===== src/rtl/io_sched_pkg.sv =====
// io_sched_pkg: shared types and helpers for the I/O write-posting scheduler.
// Holds the FSM state encoding, slot-index width helper and default timeout.
package io_sched_pkg;

   typedef enum logic [2:0] {
      IDLE,
      PWRUN,
      NPDRAIN,
      NPRUN,
      NPDONE
   } state_t;

   localparam int TMO_CYC_DEF = 255;

   // Slot index width for a queue of the given depth, never below one bit.
   function automatic int ptr_w(input int depth);
      return (depth > 2) ? $clog2(depth) : 1;
   endfunction

endpackage


===== src/rtl/pw_queue_ctr.sv =====
// pw_queue_ctr: write/read slot pointers and occupancy of the posted-write queue.
// Simultaneous push and pop leave the count unchanged while both pointers move.
module pw_queue_ctr
   import io_sched_pkg::*;
#(
   parameter int DEPTH = 2
) (
   input  logic                     clk_i,
   input  logic                     rst_ni,
   input  logic                     enq_i,
   input  logic                     deq_i,
   output logic [ptr_w(DEPTH)-1:0]  wptr_o,
   output logic [ptr_w(DEPTH)-1:0]  rptr_o,
   output logic                     full_o,
   output logic                     empty_o
);

   localparam int PW = ptr_w(DEPTH);
   localparam int CW = $clog2(DEPTH + 1);
   localparam logic [PW-1:0] LAST = PW'(DEPTH - 1);
   localparam logic [CW-1:0] FULL = CW'(DEPTH);

   logic [PW-1:0] wptr_q, wptr_d;
   logic [PW-1:0] rptr_q, rptr_d;
   logic [CW-1:0] cnt_q, cnt_d;

   // Advance pointers with wrap at DEPTH and track occupancy.
   always_comb begin
      wptr_d = wptr_q;
      rptr_d = rptr_q;
      cnt_d  = cnt_q;
      if (enq_i) wptr_d = (wptr_q == LAST) ? '0 : wptr_q + PW'(1);
      if (deq_i) rptr_d = (rptr_q == LAST) ? '0 : rptr_q + PW'(1);
      unique case ({enq_i, deq_i})
         2'b10:   cnt_d = cnt_q + CW'(1);
         2'b01:   cnt_d = cnt_q - CW'(1);
         default: cnt_d = cnt_q;
      endcase
   end

   // Pointer and count registers.
   always_ff @(posedge clk_i or negedge rst_ni) begin
      if (!rst_ni) begin
         wptr_q <= '0;
         rptr_q <= '0;
         cnt_q  <= '0;
      end else begin
         wptr_q <= wptr_d;
         rptr_q <= rptr_d;
         cnt_q  <= cnt_d;
      end
   end

   assign wptr_o  = wptr_q;
   assign rptr_o  = rptr_q;
   assign full_o  = (cnt_q == FULL);
   assign empty_o = (cnt_q == '0);

endmodule


===== src/rtl/io_sched.sv =====
// io_sched: posts CPU I/O writes into a small queue and orders slow-bus cycles.
// Define IOSCHED_TIMEOUT_EN to add the IOACK timeout and sticky IOTimeout port.
module io_sched
   import io_sched_pkg::*;
#(
   parameter int DEPTH   = 2,
   parameter int TMO_CYC = TMO_CYC_DEF
) (
   input  logic                     FCLK,
   input  logic                     nRESET,
   input  logic                     BACT,
   input  logic                     IOPWCS,
   input  logic                     IONPCS,
   input  logic                     IOACK,
   output logic                     IOPWReady,
   output logic                     IONPReady,
`ifdef IOSCHED_TIMEOUT_EN
   output logic                     IOTimeout,
`endif
   output logic                     IOREQ,
   output logic                     IOPW,
   output logic                     PWLoad,
   output logic [ptr_w(DEPTH)-1:0]  PWSlot,
   output logic [ptr_w(DEPTH)-1:0]  IOSlot
);

   localparam int PW = ptr_w(DEPTH);

   state_t        state_q, state_d;
   logic          acc_q, acc_d;
   logic          abort_q, abort_d;
   logic          live_q;
   logic          enq, deq, ack, tmo;
   logic          full, empty;
   logic [PW-1:0] wptr, rptr;

   pw_queue_ctr #(.DEPTH(DEPTH)) u_q (
      .clk_i   (FCLK),
      .rst_ni  (nRESET),
      .enq_i   (enq),
      .deq_i   (deq),
      .wptr_o  (wptr),
      .rptr_o  (rptr),
      .full_o  (full),
      .empty_o (empty)
   );

   // A full queue may still accept when the head completes this cycle.
   assign enq = live_q && BACT && IOPWCS && !acc_q
              && (!full || deq)
              && (state_q != NPRUN) && (state_q != NPDONE);
   assign ack = IOREQ && (IOACK || tmo);
   assign deq = (state_q == PWRUN) && ack;

   assign PWLoad    = enq;
   assign PWSlot    = wptr;
   assign IOPWReady = acc_q;

`ifdef IOSCHED_TIMEOUT_EN
   logic [7:0] tcnt_q, tcnt_d;
   logic       tmo_q;

   assign tmo       = IOREQ && !IOACK && (tcnt_q == 8'(TMO_CYC - 1));
   assign IOTimeout = tmo_q;

   // Count stalled request cycles; restart on any completion.
   always_comb begin
      tcnt_d = '0;
      if (IOREQ && !IOACK && !tmo) tcnt_d = tcnt_q + 8'd1;
   end

   // Timeout counter and sticky flag.
   always_ff @(posedge FCLK or negedge nRESET) begin
      if (!nRESET) begin
         tcnt_q <= '0;
         tmo_q  <= 1'b0;
      end else begin
         tcnt_q <= tcnt_d;
         tmo_q  <= tmo_q | tmo;
      end
   end
`else
   logic tmo_unused;
   assign tmo        = 1'b0;
   assign tmo_unused = (TMO_CYC != 0);
`endif

   // Accept flag holds until the bus cycle ends; abort latches a dropped NP cycle.
   always_comb begin
      acc_d   = acc_q;
      if (!BACT)    acc_d = 1'b0;
      else if (enq) acc_d = 1'b1;
      abort_d = (state_q == NPRUN) && (abort_q || !BACT);
   end

   // Bookkeeping registers; live_q keeps enqueue off until after reset.
   always_ff @(posedge FCLK or negedge nRESET) begin
      if (!nRESET) begin
         acc_q   <= 1'b0;
         abort_q <= 1'b0;
         live_q  <= 1'b0;
      end else begin
         acc_q   <= acc_d;
         abort_q <= abort_d;
         live_q  <= 1'b1;
      end
   end

   // State register.
   always_ff @(posedge FCLK or negedge nRESET) begin
      if (!nRESET) state_q <= IDLE;
      else         state_q <= state_d;
   end

   // Next state: queued writes always drain ahead of a non-posted access.
   always_comb begin
      state_d = state_q;
      unique case (state_q)
         IDLE: begin
            if (BACT && IONPCS) state_d = empty ? NPRUN : NPDRAIN;
            else if (!empty)    state_d = PWRUN;
         end
         PWRUN:   if (ack) state_d = IDLE;
         NPDRAIN: begin
            if (!BACT)      state_d = IDLE;
            else if (empty) state_d = NPRUN;
            else            state_d = PWRUN;
         end
         NPRUN: begin
            if (ack) state_d = (BACT && !abort_q) ? NPDONE : IDLE;
         end
         NPDONE:  if (!BACT) state_d = IDLE;
         default: state_d = IDLE;
      endcase
   end

   // Slow-bus and handshake outputs decoded from state.
   always_comb begin
      IOREQ     = 1'b0;
      IOPW      = 1'b0;
      IONPReady = 1'b0;
      IOSlot    = '0;
      unique case (state_q)
         PWRUN: begin
            IOREQ  = 1'b1;
            IOPW   = 1'b1;
            IOSlot = rptr;
         end
         NPRUN:   IOREQ     = 1'b1;
         NPDONE:  IONPReady = 1'b1;
         default: IOREQ     = 1'b0;
      endcase
   end

endmodule


===== config.mk =====
export PLATFORM = asap7
export DESIGN_NAME = io_sched
export DESIGN_NICKNAME = d
export VERILOG_FILES = /design/src/rtl/io_sched_pkg.sv /design/src/rtl/pw_queue_ctr.sv /design/src/rtl/io_sched.sv
export SDC_FILE = /design/constraint.sdc
export NUM_CORES = 1
export LEC_CHECK = 0
export ABC_AREA = 1
export BUFFER_PORTS_ARGS = -buffer_cell BUFx2_ASAP7_75t_R
export CORE_MARGIN = 2
export CORE_UTILIZATION = 30
export CORNER = TC
export DETAILED_ROUTE_END_ITERATION = 16
export PLACE_DENSITY = 0.53
export RECOVER_POWER = 50
export SLEW_MARGIN = 20
export SYNTH_ARGS = -nofsm -noshare
export SYNTH_HDL_FRONTEND = slang
export SYNTH_SLANG_ARGS = --single-unit

===== constraint.sdc =====
# times in ps, capacitances in fF
create_clock -name FCLK -period 560 [get_ports FCLK]
set_input_delay 112 -clock FCLK [delete_from_list [all_inputs] [get_ports FCLK]]
set_output_delay 112 -clock FCLK [all_outputs]
set_load 10 [all_outputs]

* Yosys cells after proc, flatten, opt, wreduce, memory -nomap -nowiden
Index checks and enable logic that the tools add are counted.
Word-level totals: flip-flop bits (word level) 10, output and inout bits 7, bits of input ports 6
Cells by class: multiplexer cells 19, equal/unequal tests 14, reduce and logical (&&, ||, !) cells 22, add/subtract/negate cells 4
Operator list (count):
- $mux W3 | 6
- $pmux W3 S5 | 1
- $logic_and A1 B1 Y1 | 11
- $mux W1 | 9
- $eq A3 B2 Y1 const B | 2
- $ne A2 B2 Y1 const B | 3
- $ne A3 B3 Y1 const B | 2
- $eq A2 B2 Y1 const B | 2
- $logic_not A1 Y1 | 4
- $mux W2 | 2
- $pmux W2 S2 | 1
- $reduce_and A4 Y1 | 1
- $eq A3 B1 Y1 const B | 1
- $eq A3 B3 Y1 const B | 1
- $logic_not A3 Y1 | 1
- $ne A3 B2 Y1 const B | 1
- $add A1 B1 Y1 const B | 2
- $add A2 B1 Y2 const B | 1
- $eq A2 B1 Y1 const B | 1
- $logic_not A2 Y1 | 1
- $logic_or A1 B1 Y1 | 2
- $ne A2 B1 Y1 const B | 1
- $reduce_bool A2 Y1 | 1
- $reduce_or A2 Y1 | 1
- $sub A2 B1 Y2 const B | 1

* Logic depth before layout (Yosys ltp)
Gate-level depths: netlist of the first run.
word-level depth 11, mapped depth 8, gate-level depth less buffers 8

* By module
From an unflattened synthesis of the first run, not the netlist that was laid out.
Second synthesis, totals: cells, all modules 77, area total of the unflattened synthesis 10.264 sq um
By module, submodules not included:
- io_sched | area an instance 6.648 sq um, cells an instance 53, times used 1
- pw_queue_ctr | area an instance 3.616 sq um, cells an instance 24, times used 1

* Worst setup path after synthesis of the first run
OpenSTA, ideal clock, no wires.
path type register -> output, start register state_q[2], end output IOSlot, slack 209.9 ps, required time 448.0 ps, data arrival time 238.1 ps, path buffers 0, cell stages (with the launch flop) 4, cell sequence DFFASRHQNx1 > INVx2 > NOR2x1 > AND3x1
On the way: cells in the longest elaborated chain, start to end 2
Ends and longest elaborated chain:
- from (decl) | RTL line io_sched.sv:29 | state_t state_q, state_d;
- from (signal assigned) | RTL line io_sched.sv:112 | else state_q <= state_d;
- $eq A3 B1 Y1 | RTL line io_sched.sv:143 | unique case (state_q)
- $mux W1 | RTL line io_sched.sv:143
- to (decl) | RTL line io_sched.sv:24 | output logic [ptr_w(DEPTH)-1:0] IOSlot
Every way passes these cells.

* Worst setup path after layout of the first run
start register state_q[2], end output PWLoad
On the way: cells in the longest elaborated chain, start to end 9, elaborated cells between the ends (all ways) 12, those cells by class 4 x eq/ne; 1 x mux; 7 x reduce/logical
Ends and longest elaborated chain:
- $eq A3 B1 Y1 / $eq A3 B2 Y1 (equally long branches) | RTL line io_sched.sv:53, io_sched.sv:143
- $reduce_or A2 Y1 (no line)
- $mux W1 | RTL line io_sched.sv:143
- $logic_and A1 B1 Y1 | RTL line io_sched.sv:52 | assign ack = IOREQ && (IOACK || tmo);
- $logic_and A1 B1 Y1 | RTL line io_sched.sv:53 | assign deq = (state_q == PWRUN) && ack;
- $logic_or A1 B1 Y1 | RTL line io_sched.sv:50 | && (!full || deq)
- $logic_and A1 B1 Y1 | RTL line io_sched.sv:50
- $logic_and A1 B1 Y1 | RTL line io_sched.sv:51 | && (state_q != NPRUN) && (state_q != NPDONE);
- $logic_and A1 B1 Y1 (*) | RTL line io_sched.sv:51
- to (decl) | RTL line io_sched.sv:22 | output logic PWLoad,
Mark *: on every way between the ends. The rest lies on a longest branch, timed or not.

==> run metrics, run 1 <==
status complete, no violations; nets@finish 113; total number of vias 689; postcts setup bufs 0; DP Wirelength 170 µm; top cells by area, synth DFFASRHQNx1 (34%), NAND2x1 (9.5%), NAND3x1 (5.8%); Synth area leader DFFASRHQNx1; row cnt 21; DRT iter0 DRCs 23; dpl ws 162 ps; sequential area share after synthesis 0.344; count of final max-slew check failures 0; Ant. Diodes 0; Reg clk slew, reported paths 19 ps; fin area 13.2 µm²; synth-to-layout area growth 20.1%; Post-Syn Area 11.0 µm²; Reg area 3.79 µm²; top_reg_cell synth DFFASRHQNx1; count leader, synth NAND2x1; routed wire length 194 µm; Critical Path RT 448 ps; Clk Latency, worst-skew pair 39 ps; Die ar. 101 µm²; clk_skew 2.82 ps; Synth cell types 27; WS Path Type reg -> out; fin crit share 0.748; largest net degree at the start of global routing 11; Routed Antenna Nets 0; M3 routed WL 91 µm; first-pass detailed-route iteration total 2; # setup viols final 0; VDD IR max 2.20 mV; die height 10.1 µm; M4 routed WL 12 µm; RSZ-0062 raised after global routing no; DR WL/cell 1.32 µm; DRC 0; Gate Count Post-Synth 83; fmax 2.39 GHz; first-pass GRT wire length 323 µm; Synth top area share 0.344; Fill cells 181; max_cap viols 0; worst hold slack 67.0 ps; global placement routability congestion 0.472; PwrDens 10600 nW/µm²; Worst Hold Class reg -> reg; cell total after placement 144; Worst-Margin Slew 84.9 ps; Final Non-Filler Cells 147; Port Buf Inserts 12; Pleak 8.24 nW; Synth async-reset ratio 1.00; # resized after CTS 0; CTS Buf Count 3; Setup crit end kind output port; GRT Util Overall 0.0256; share of cells above drive strength 1 0.305; Ports 13; Avg Cell Area, Syn 0.133 µm²; WHS Path Cells 1; Arrival @ worst endpoint 307 ps; initial core utilization 0.324; GR Overflow Total 0; die extent in x 10.1 µm; vias in the first global route 685; core area 34.0 µm²; reg2reg path depth 7; Placed Area 13.2 µm²; Hold Vio Cnt, Final 0; clock root buffer BUFx2; Clock H-tree levels 1; Worst Setup Start Kind flip-flop; WL M2 77 µm; Hold Buf Count CTS 0; worst-path maximum fanout 6; CTS tree built; Synth Warn # 1; Synth top cells by count NAND2x1 (12), INVx1 (11), DFFASRHQNx1 (10); area of the multi-input gates 5.80 µm²; Pwr Total 0.141 mW; Final min period 419 ps; clk buf depth 2; Yosys reg bits 10; Fin Setup TNS 0 ps; Vias/cell 4.69; clock sink count 10; relative slew slack 0.735; setup ws final 141 ps; fin util 0.389
[metal layers]
layer	vias up	GRT usage	share of wire
M6	0	0	0
M4	9	0.0125	0.062
M2	366	0.0509	0.40
M1	287	-	-
M3	27	0.0495	0.47
M7	-	0	0
M5	0	0.0128	0.072
[registers in the layout, indices dropped and copies added (netlist names)]
| register | cells |
|---|---|
| u_q.rptr_o | 1 |
| abort_q | 1 |
| state_q | 3 |
| live_q | 1 |
| u_q.wptr_o | 1 |
| IOPWReady | 1 |
| u_q.cnt_q | 2 |
[layout by cell type (no fill, tap or decap), types with 2 or more instances in the layout]
| cell type | Yosys | final |
|---|---|---|
| TIEHIx1 | 1 | 11 |
| AND4x1 | 1 | 2 |
| BUFx2 | 0 | 15 |
| INVx2 | 5 | 4 |
| AO21x1 | 2 | 2 |
| OAI21x1 | 4 | 4 |
| NAND3x1 | 4 | 4 |
| AND3x1 | 3 | 3 |
| NOR2x2 | 2 | 2 |
| AND2x2 | 3 | 3 |
| NOR2x1 | 6 | 6 |
| NAND2x1 | 12 | 12 |
| XOR2x2 | 2 | 2 |
| NOR3x1 | 2 | 3 |
| DFFASRHQNx1 | 10 | 10 |
| NAND2x2 | 2 | 2 |
| OA21x2 | 2 | 2 |
| INVx1 | 11 | 12 |
[layout make-up]
| type | count | share of cell area |
|---|---|---|
| Tie cell | 11 | 0.0364 |
| Inverter | 17 | 0.0628 |
| Sequential cell | 10 | 0.287 |
| Multi-Input combinational cell | 52 | 0.439 |
| Tap cell | 42 | 0.0926 |
| Clock buffer | 3 | 0.0165 |
| Timing Repair Buffer | 12 | 0.0662 |
[worst paths after layout]
check / end / startpoint / slack, ps
worst max-delay path: PWLoad / state_q[2]$_DFFE_PN0P_ / 141
worst min-delay path: u_q.cnt_q[1]$_DFFE_PN0P_ / u_q.cnt_q[1]$_DFFE_PN0P_ / 67
worst max register to register: u_q.cnt_q[0]$_DFFE_PN0P_ / state_q[2]$_DFFE_PN0P_ / 279
worst min register to register: u_q.cnt_q[1]$_DFFE_PN0P_ / u_q.cnt_q[1]$_DFFE_PN0P_ / 67
max in group asynchronous: abort_q$_DFF_PN0_ / nRESET / 475
min in group asynchronous: u_q.cnt_q[1]$_DFFE_PN0P_ / nRESET / 70
[power by group]
| group | switching, mW | internal (mW) |
|---|---|---|
| clock network | 0.00655 | 0.00551 |
| registers | 0.0131 | 0.0298 |
| logic | 0.0561 | 0.0298 |
[critical path: stages (launching register included)]
cell and delay [ps]:
DFFASRHQNx1 83, INVx1 42, NOR3x1 28, NOR3x1 48, NAND2x2 20, INVx3 9
BUFx2 36
[kinds of logic after synthesis]
logic type / synth area share
simple gates: 0.385
xor+xnor: 0.0450
flops: 0.344
other cells: 0.00397
compound gates: 0.110
buf+inv: 0.111
(Power assumes the default switching activity.)
==> run 2: changes to the inputs <==
- PLACE_DENSITY: 0.53 -> 0.55
- clock period: 560 -> 371 ps (I/O delays scaled with it)
==> run metrics, run 2 (same netlist as run 1, synthesis figures left out) <==
share of cells above drive strength 1 0.336 (+0.0317); Placed Area 13.3 µm² (+1.3%); die extent in x 10.1 µm (unchanged); Vias/cell 4.74 (+1.2%); DRT iter0 DRCs 2 (-91%); postcts setup bufs 0 (unchanged); Crit path top cell by count NAND2x2; Arrival @ worst endpoint 282 ps (-25 ps); PwrDens 16000 nW/µm² (+50%); Routed Antenna Nets 0 (unchanged); clk buf depth 2 (unchanged); max reg flops 3 (unchanged); clock sink count 10 (unchanged); core area 34.0 µm² (unchanged); Worst Path Buf+Inv 2 (-1); register with the most flip-flops state_q; Critical Path RT 297 ps (-151 ps); # setup viols final 0 (unchanged); largest net degree at the start of global routing 11 (unchanged); Hold Vio Cnt, Final 0 (unchanged); routed wire length 194 µm (unchanged); VDD IR max 3.31 mV (+50%); DP Wirelength 166 µm (-2.5%); Die ar. 101 µm² (unchanged); Hold Buf Count CTS 0 (unchanged); clk_skew 2.39 ps (-0.430 ps); fmax 2.81 GHz; r2r setup slk 113 ps (-166 ps); first-pass detailed-route iteration total 2 (unchanged); Crit-path slowest cell DFFASRHQNx1; fin util 0.399 (+0.00944); Reg clk slew, reported paths 18 ps (about the same); cell family with most CP delay simple AND/OR/NAND/NOR gates; initial core utilization 0.324 (unchanged); RSZ-0062 raised after global routing no; total number of vias 707 (+2.6%); Crit path largest cell delay 92 ps (+9 ps); Clk Latency, worst-skew pair 39 ps (about the same); fin area 13.5 µm² (+2.4%); Worst Hold Class in -> async; synth-to-layout area growth 23.0%; worst-path maximum fanout 6 (unchanged); status complete, no violations; count of final max-slew check failures 0 (unchanged); GR Overflow Total 0 (unchanged); Worst Setup Start Kind flip-flop; Fin Setup TNS 0 ps (unchanged); crit-path cells NAND2x2 -> NOR2x2 -> NOR3x2 -> NAND2x2 -> INVx3 -> BUFx2; DR WL/cell 1.30 µm (-1.3%); # resized after CTS 0 (unchanged); most frequent cells in the layout BUFx2 (15), NAND2x1 (12), TIEHIx1 (11), INVx1 (11), DFFASRHQNx1 (10); Final min period 356 ps; global placement routability congestion 0.475 (+0.59%); R2R Path Start state_q[0]$_DFFE_PN0P_; biggest regs state_q x3, u_q.cnt_q x2; Port Buf Inserts 12 (unchanged); most common cell after layout, fill and taps aside BUFx2; WS Path Type reg -> out; clock root buffer BUFx2; relative slew slack 0.736 (+0.000933); row cnt 21 (unchanged); Pleak 8.71 nW (+5.6%); setup ws final 14.7 ps (-126 ps); GRT Util Overall 0.0262 (+0.000630); Ports 13 (unchanged); Worst-Margin Slew 84.6 ps (-0.299 ps); nets@finish 115 (+1.8%); Stages on worst setup path 6 (unchanged); CTS tree built; Ant. Diodes 0 (unchanged); first-pass GRT wire length 332 µm (+2.8%); max_cap viols 0 (unchanged); DRC 0 (unchanged); die height 10.1 µm (unchanged); reg2reg path depth 6 (-1); FF-to-FF End u_q.cnt_q[0]$_DFFE_PN0P_; CTS Buf Count 3 (unchanged); Setup crit end kind output port; dpl ws 50.4 ps (-112 ps); Clock H-tree levels 1 (unchanged); fin crit share 0.960; vias in the first global route 679 (-0.88%)
run 2: worst register-to-register path: stages, from the launching register on:
cell,delay (ps)
DFFASRHQNx1,92
INVx2,23
AND4x1,55
INVx2,22
NAND3x1,23
NAND3x1,13
NAND2x1,12
run 2: worst max path at each step:
stage | endpoint | startpoint
after global routing | PWLoad | state_q[0]$_DFFE_PN0P_
after detailed placement | PWLoad | BACT
after CTS | PWLoad | state_q[0]$_DFFE_PN0P_
after global placement | PWLoad | BACT
final | PWLoad | state_q[0]$_DFFE_PN0P_
after floorplan | IOSlot | state_q[2]$_DFFE_PN0P_
run 2: area by class of cell:
| cell class | instances | area [µm²] |
|---|---|---|
| tie cells | 11 | 0.481 |
| well taps | 42 | 1.22 |
| inverters | 17 | 0.846 |
| multi-input cells | 52 | 5.93 |
| fillers | 188 | 20.4 |
| clock buffers | 3 | 0.219 |
| repair buffers | 14 | 1.05 |
| flip-flops and latches | 10 | 3.79 |
run 2: metal layers:
layer / vias up / track usage / wire, µm
M7: - / 0 / 0
M1: 289 / - / -
M5: 0 / 0.0141 / 14
M6: 0 / 0 / 0
M4: 9 / 0.0125 / 12
M3: 26 / 0.0476 / 89
M2: 383 / 0.0551 / 78
run 2: where the power goes:
group,internal [mW],switching [mW]
Sequential,0.0450,0.0161
Clock,0.00832,0.0102
Combinational,0.0477,0.0891
run 2: per-stage QoR:
stage / cells / power [mW] / hold slack, ps
finish: 149 / 0.216 / 32.1
global route: 149 / 0.227 / 29.9
CTS: 149 / 0.220 / 31.2
detailed placement: 146 / 0.201 / 68.1
global placement: 146 / 0.200 / 67.5
floorplan: 93 / 0.188 / 53.0
==> run 3: changes to the inputs <==
- CORE_ASPECT_RATIO: default -> 0.8
==> run metrics, run 3 (same netlist as run 1, synthesis figures left out) <==
Arrival @ worst endpoint 280 ps (-2 ps); clk_skew 3.22 ps (+0.831 ps); Final min period 354 ps (-2.07 ps); fin crit share 0.955 (-0.00558); DP Wirelength 166 µm (about the same); max_cap viols 0 (unchanged); switch share 0.535 (+0.00143); GRT Util Overall 0.0249 (-0.00136); Reg area 3.79 µm² (unchanged); first-pass detailed-route iteration total 4 (+2); Fill cells 169 (-10%); most common cell after layout, fill and taps aside BUFx2; Setup crit end kind output port; fmax 2.82 GHz (+0.58%); clock root buffer BUFx2; Pint 0.101 mW (about the same); fin util 0.391 (-0.00762); area of the multi-input gates 5.93 µm² (unchanged); WL M2 73 µm (-6.4%); first-pass GRT wire length 310 µm (-6.6%); biggest regs state_q x3, u_q.cnt_q x2; global placement routability congestion 0.512 (+7.7%); clk buf depth 2 (unchanged); Pleak 8.71 nW (unchanged); top layer in use M5; synth-to-layout area growth 22.0%; register with the most flip-flops state_q; CTS Buf Count 3 (unchanged); Worst Setup Start Kind flip-flop; row cnt 19 (-9.5%); Vias/cell 4.79 (+1.0%); Ports 13 (unchanged); clock sink count 10 (unchanged); Crit path largest cell delay 92 ps (about the same); share of cells above drive strength 1 0.336 (unchanged); count of final max-slew check failures 0 (unchanged); combinational share of power 0.633 (about the same); vias in the first global route 646 (-4.9%); NetSw 0.116 mW (+0.56%); crit-path cells NAND2x2 -> NOR2x2 -> NOR3x2 -> NAND2x2 -> INVx3 -> BUFx2; Reg clk slew, reported paths 20 ps (+2 ps); Clk pwr share 0.087 (about the same); Hold Buf Count CTS 0 (unchanged); Clk Latency, worst-skew pair 40 ps (about the same); nets@finish 115 (unchanged); Critical Path RT 297 ps (about the same); Worst Path Buf+Inv 2 (unchanged); M3 routed WL 85 µm (-4.5%); # setup viols final 0 (unchanged); # resized after CTS 0 (unchanged); most frequent cells in the layout BUFx2 (15), NAND2x1 (12), TIEHIx1 (11), INVx1 (11), DFFASRHQNx1 (10); DR WL/cell 1.32 µm (+1.2%); core area 34.4 µm² (+1.1%); VDD IR max 3.38 mV (+2.1%); routed wire length 191 µm (-1.5%); max reg flops 3 (unchanged); GR Overflow Total 0 (unchanged); RSZ-0062 raised after global routing no; Placed Area 13.2 µm² (-0.87%); Routed Antenna Nets 0 (unchanged); status complete, no violations; Worst-Margin Slew 83.5 ps (-1.17 ps); PwrDens 16200 nW/µm² (+1.2%); cell family with most CP delay simple AND/OR/NAND/NOR gates; Reg power frac 0.280 (-0.002); Clock H-tree levels 1 (unchanged); DRC 0 (unchanged); Port Buf Inserts 12 (unchanged); DRT iter0 DRCs 11 (+9); Fin Setup TNS 0 ps (unchanged); postcts setup bufs 0 (unchanged); die height 9.42 µm (-6.4%); die extent in x 10.8 µm (+7.1%); fin area 13.4 µm² (-0.86%); largest net degree at the start of global routing 11 (unchanged); Die ar. 101 µm² (+0.30%); WS Path Type reg -> out; total number of vias 695 (-1.7%); Crit path top cell by count NAND2x2; worst-path maximum fanout 6 (unchanged); Hold Vio Cnt, Final 0 (unchanged); Crit-path slowest cell DFFASRHQNx1; relative slew slack 0.739 (+0.00367); initial core utilization 0.320 (-0.00343); CTS tree built; M4 routed WL 16 µm (+33%); Ant. Diodes 0 (unchanged); Worst Hold Class in -> async
## run 3: metal layers
metal / up-vias / GRT usage
M1: 289 / -
M2: 365 / 0.0501
M3: 28 / 0.0420
M4: 13 / 0.0151
M5: 0 / 0.0165
M6: 0 / 0
M7: - / 0
## run 3: path summary, 6_finish.rpt
kind / slack [ps] / endpoint / cells past startpoint / startpoint
worst max-delay path: 17 / PWLoad / 6 / state_q[0]$_DFFE_PN0P_
worst min-delay path: 31 / u_q.cnt_q[0]$_DFFE_PN0P_ / 1 / nRESET
worst max register to register: 116 / u_q.cnt_q[0]$_DFFE_PN0P_ / 6 / state_q[0]$_DFFE_PN0P_
worst min register to register: 67 / u_q.cnt_q[1]$_DFFE_PN0P_ / 1 / u_q.cnt_q[1]$_DFFE_PN0P_
max in group asynchronous: 323 / state_q[1]$_DFFE_PN0P_ / 1 / nRESET
min in group FCLK: 63 / IOPWReady$_DFFE_PN0P_ / 2 / BACT
## run 3: through the flow
step	total power [mW]	setup slack, ps	std cells	hold slack, ps
5_1_grt	0.226	4.79	145	30.1
3_3_place_gp	0.200	50.5	142	67.6
4_1_cts	0.219	13.6	145	30.5
6_report	0.217	16.7	145	31.2
2_1_floorplan	0.188	58.7	93	53.0
3_5_place_dp	0.200	47.6	142	68.0
## run 3: power by group through the flow
stage / Clock [mW] / Sequential, mW / Combinational [mW]
2_1_floorplan: 0 / 0.0531 / 0.135
3_3_place_gp: 0 / 0.0619 / 0.138
3_5_place_dp: 0 / 0.0620 / 0.138
4_1_cts: 0.0193 / 0.0612 / 0.139
5_1_grt: 0.0202 / 0.0622 / 0.144
6_report: 0.0189 / 0.0609 / 0.137
## run 3: area by class of cell
cell class                      count  share of cell area
Multi-Input combinational cell     52               0.442
Sequential cell                    10               0.282
Tap cell                           38              0.0825
Timing Repair Buffer               14              0.0782
Inverter                           17              0.0630
Tie cell                           11              0.0358
Clock buffer                        3              0.0163
## run 3: worst register-to-register path, stage delays in order, from the launching register on
cell	delay (ps)
DFFASRHQNx1	92
INVx2	23
AND4x1	55
INVx2	22
NAND3x1	23
NAND3x1	13
NAND2x1	12
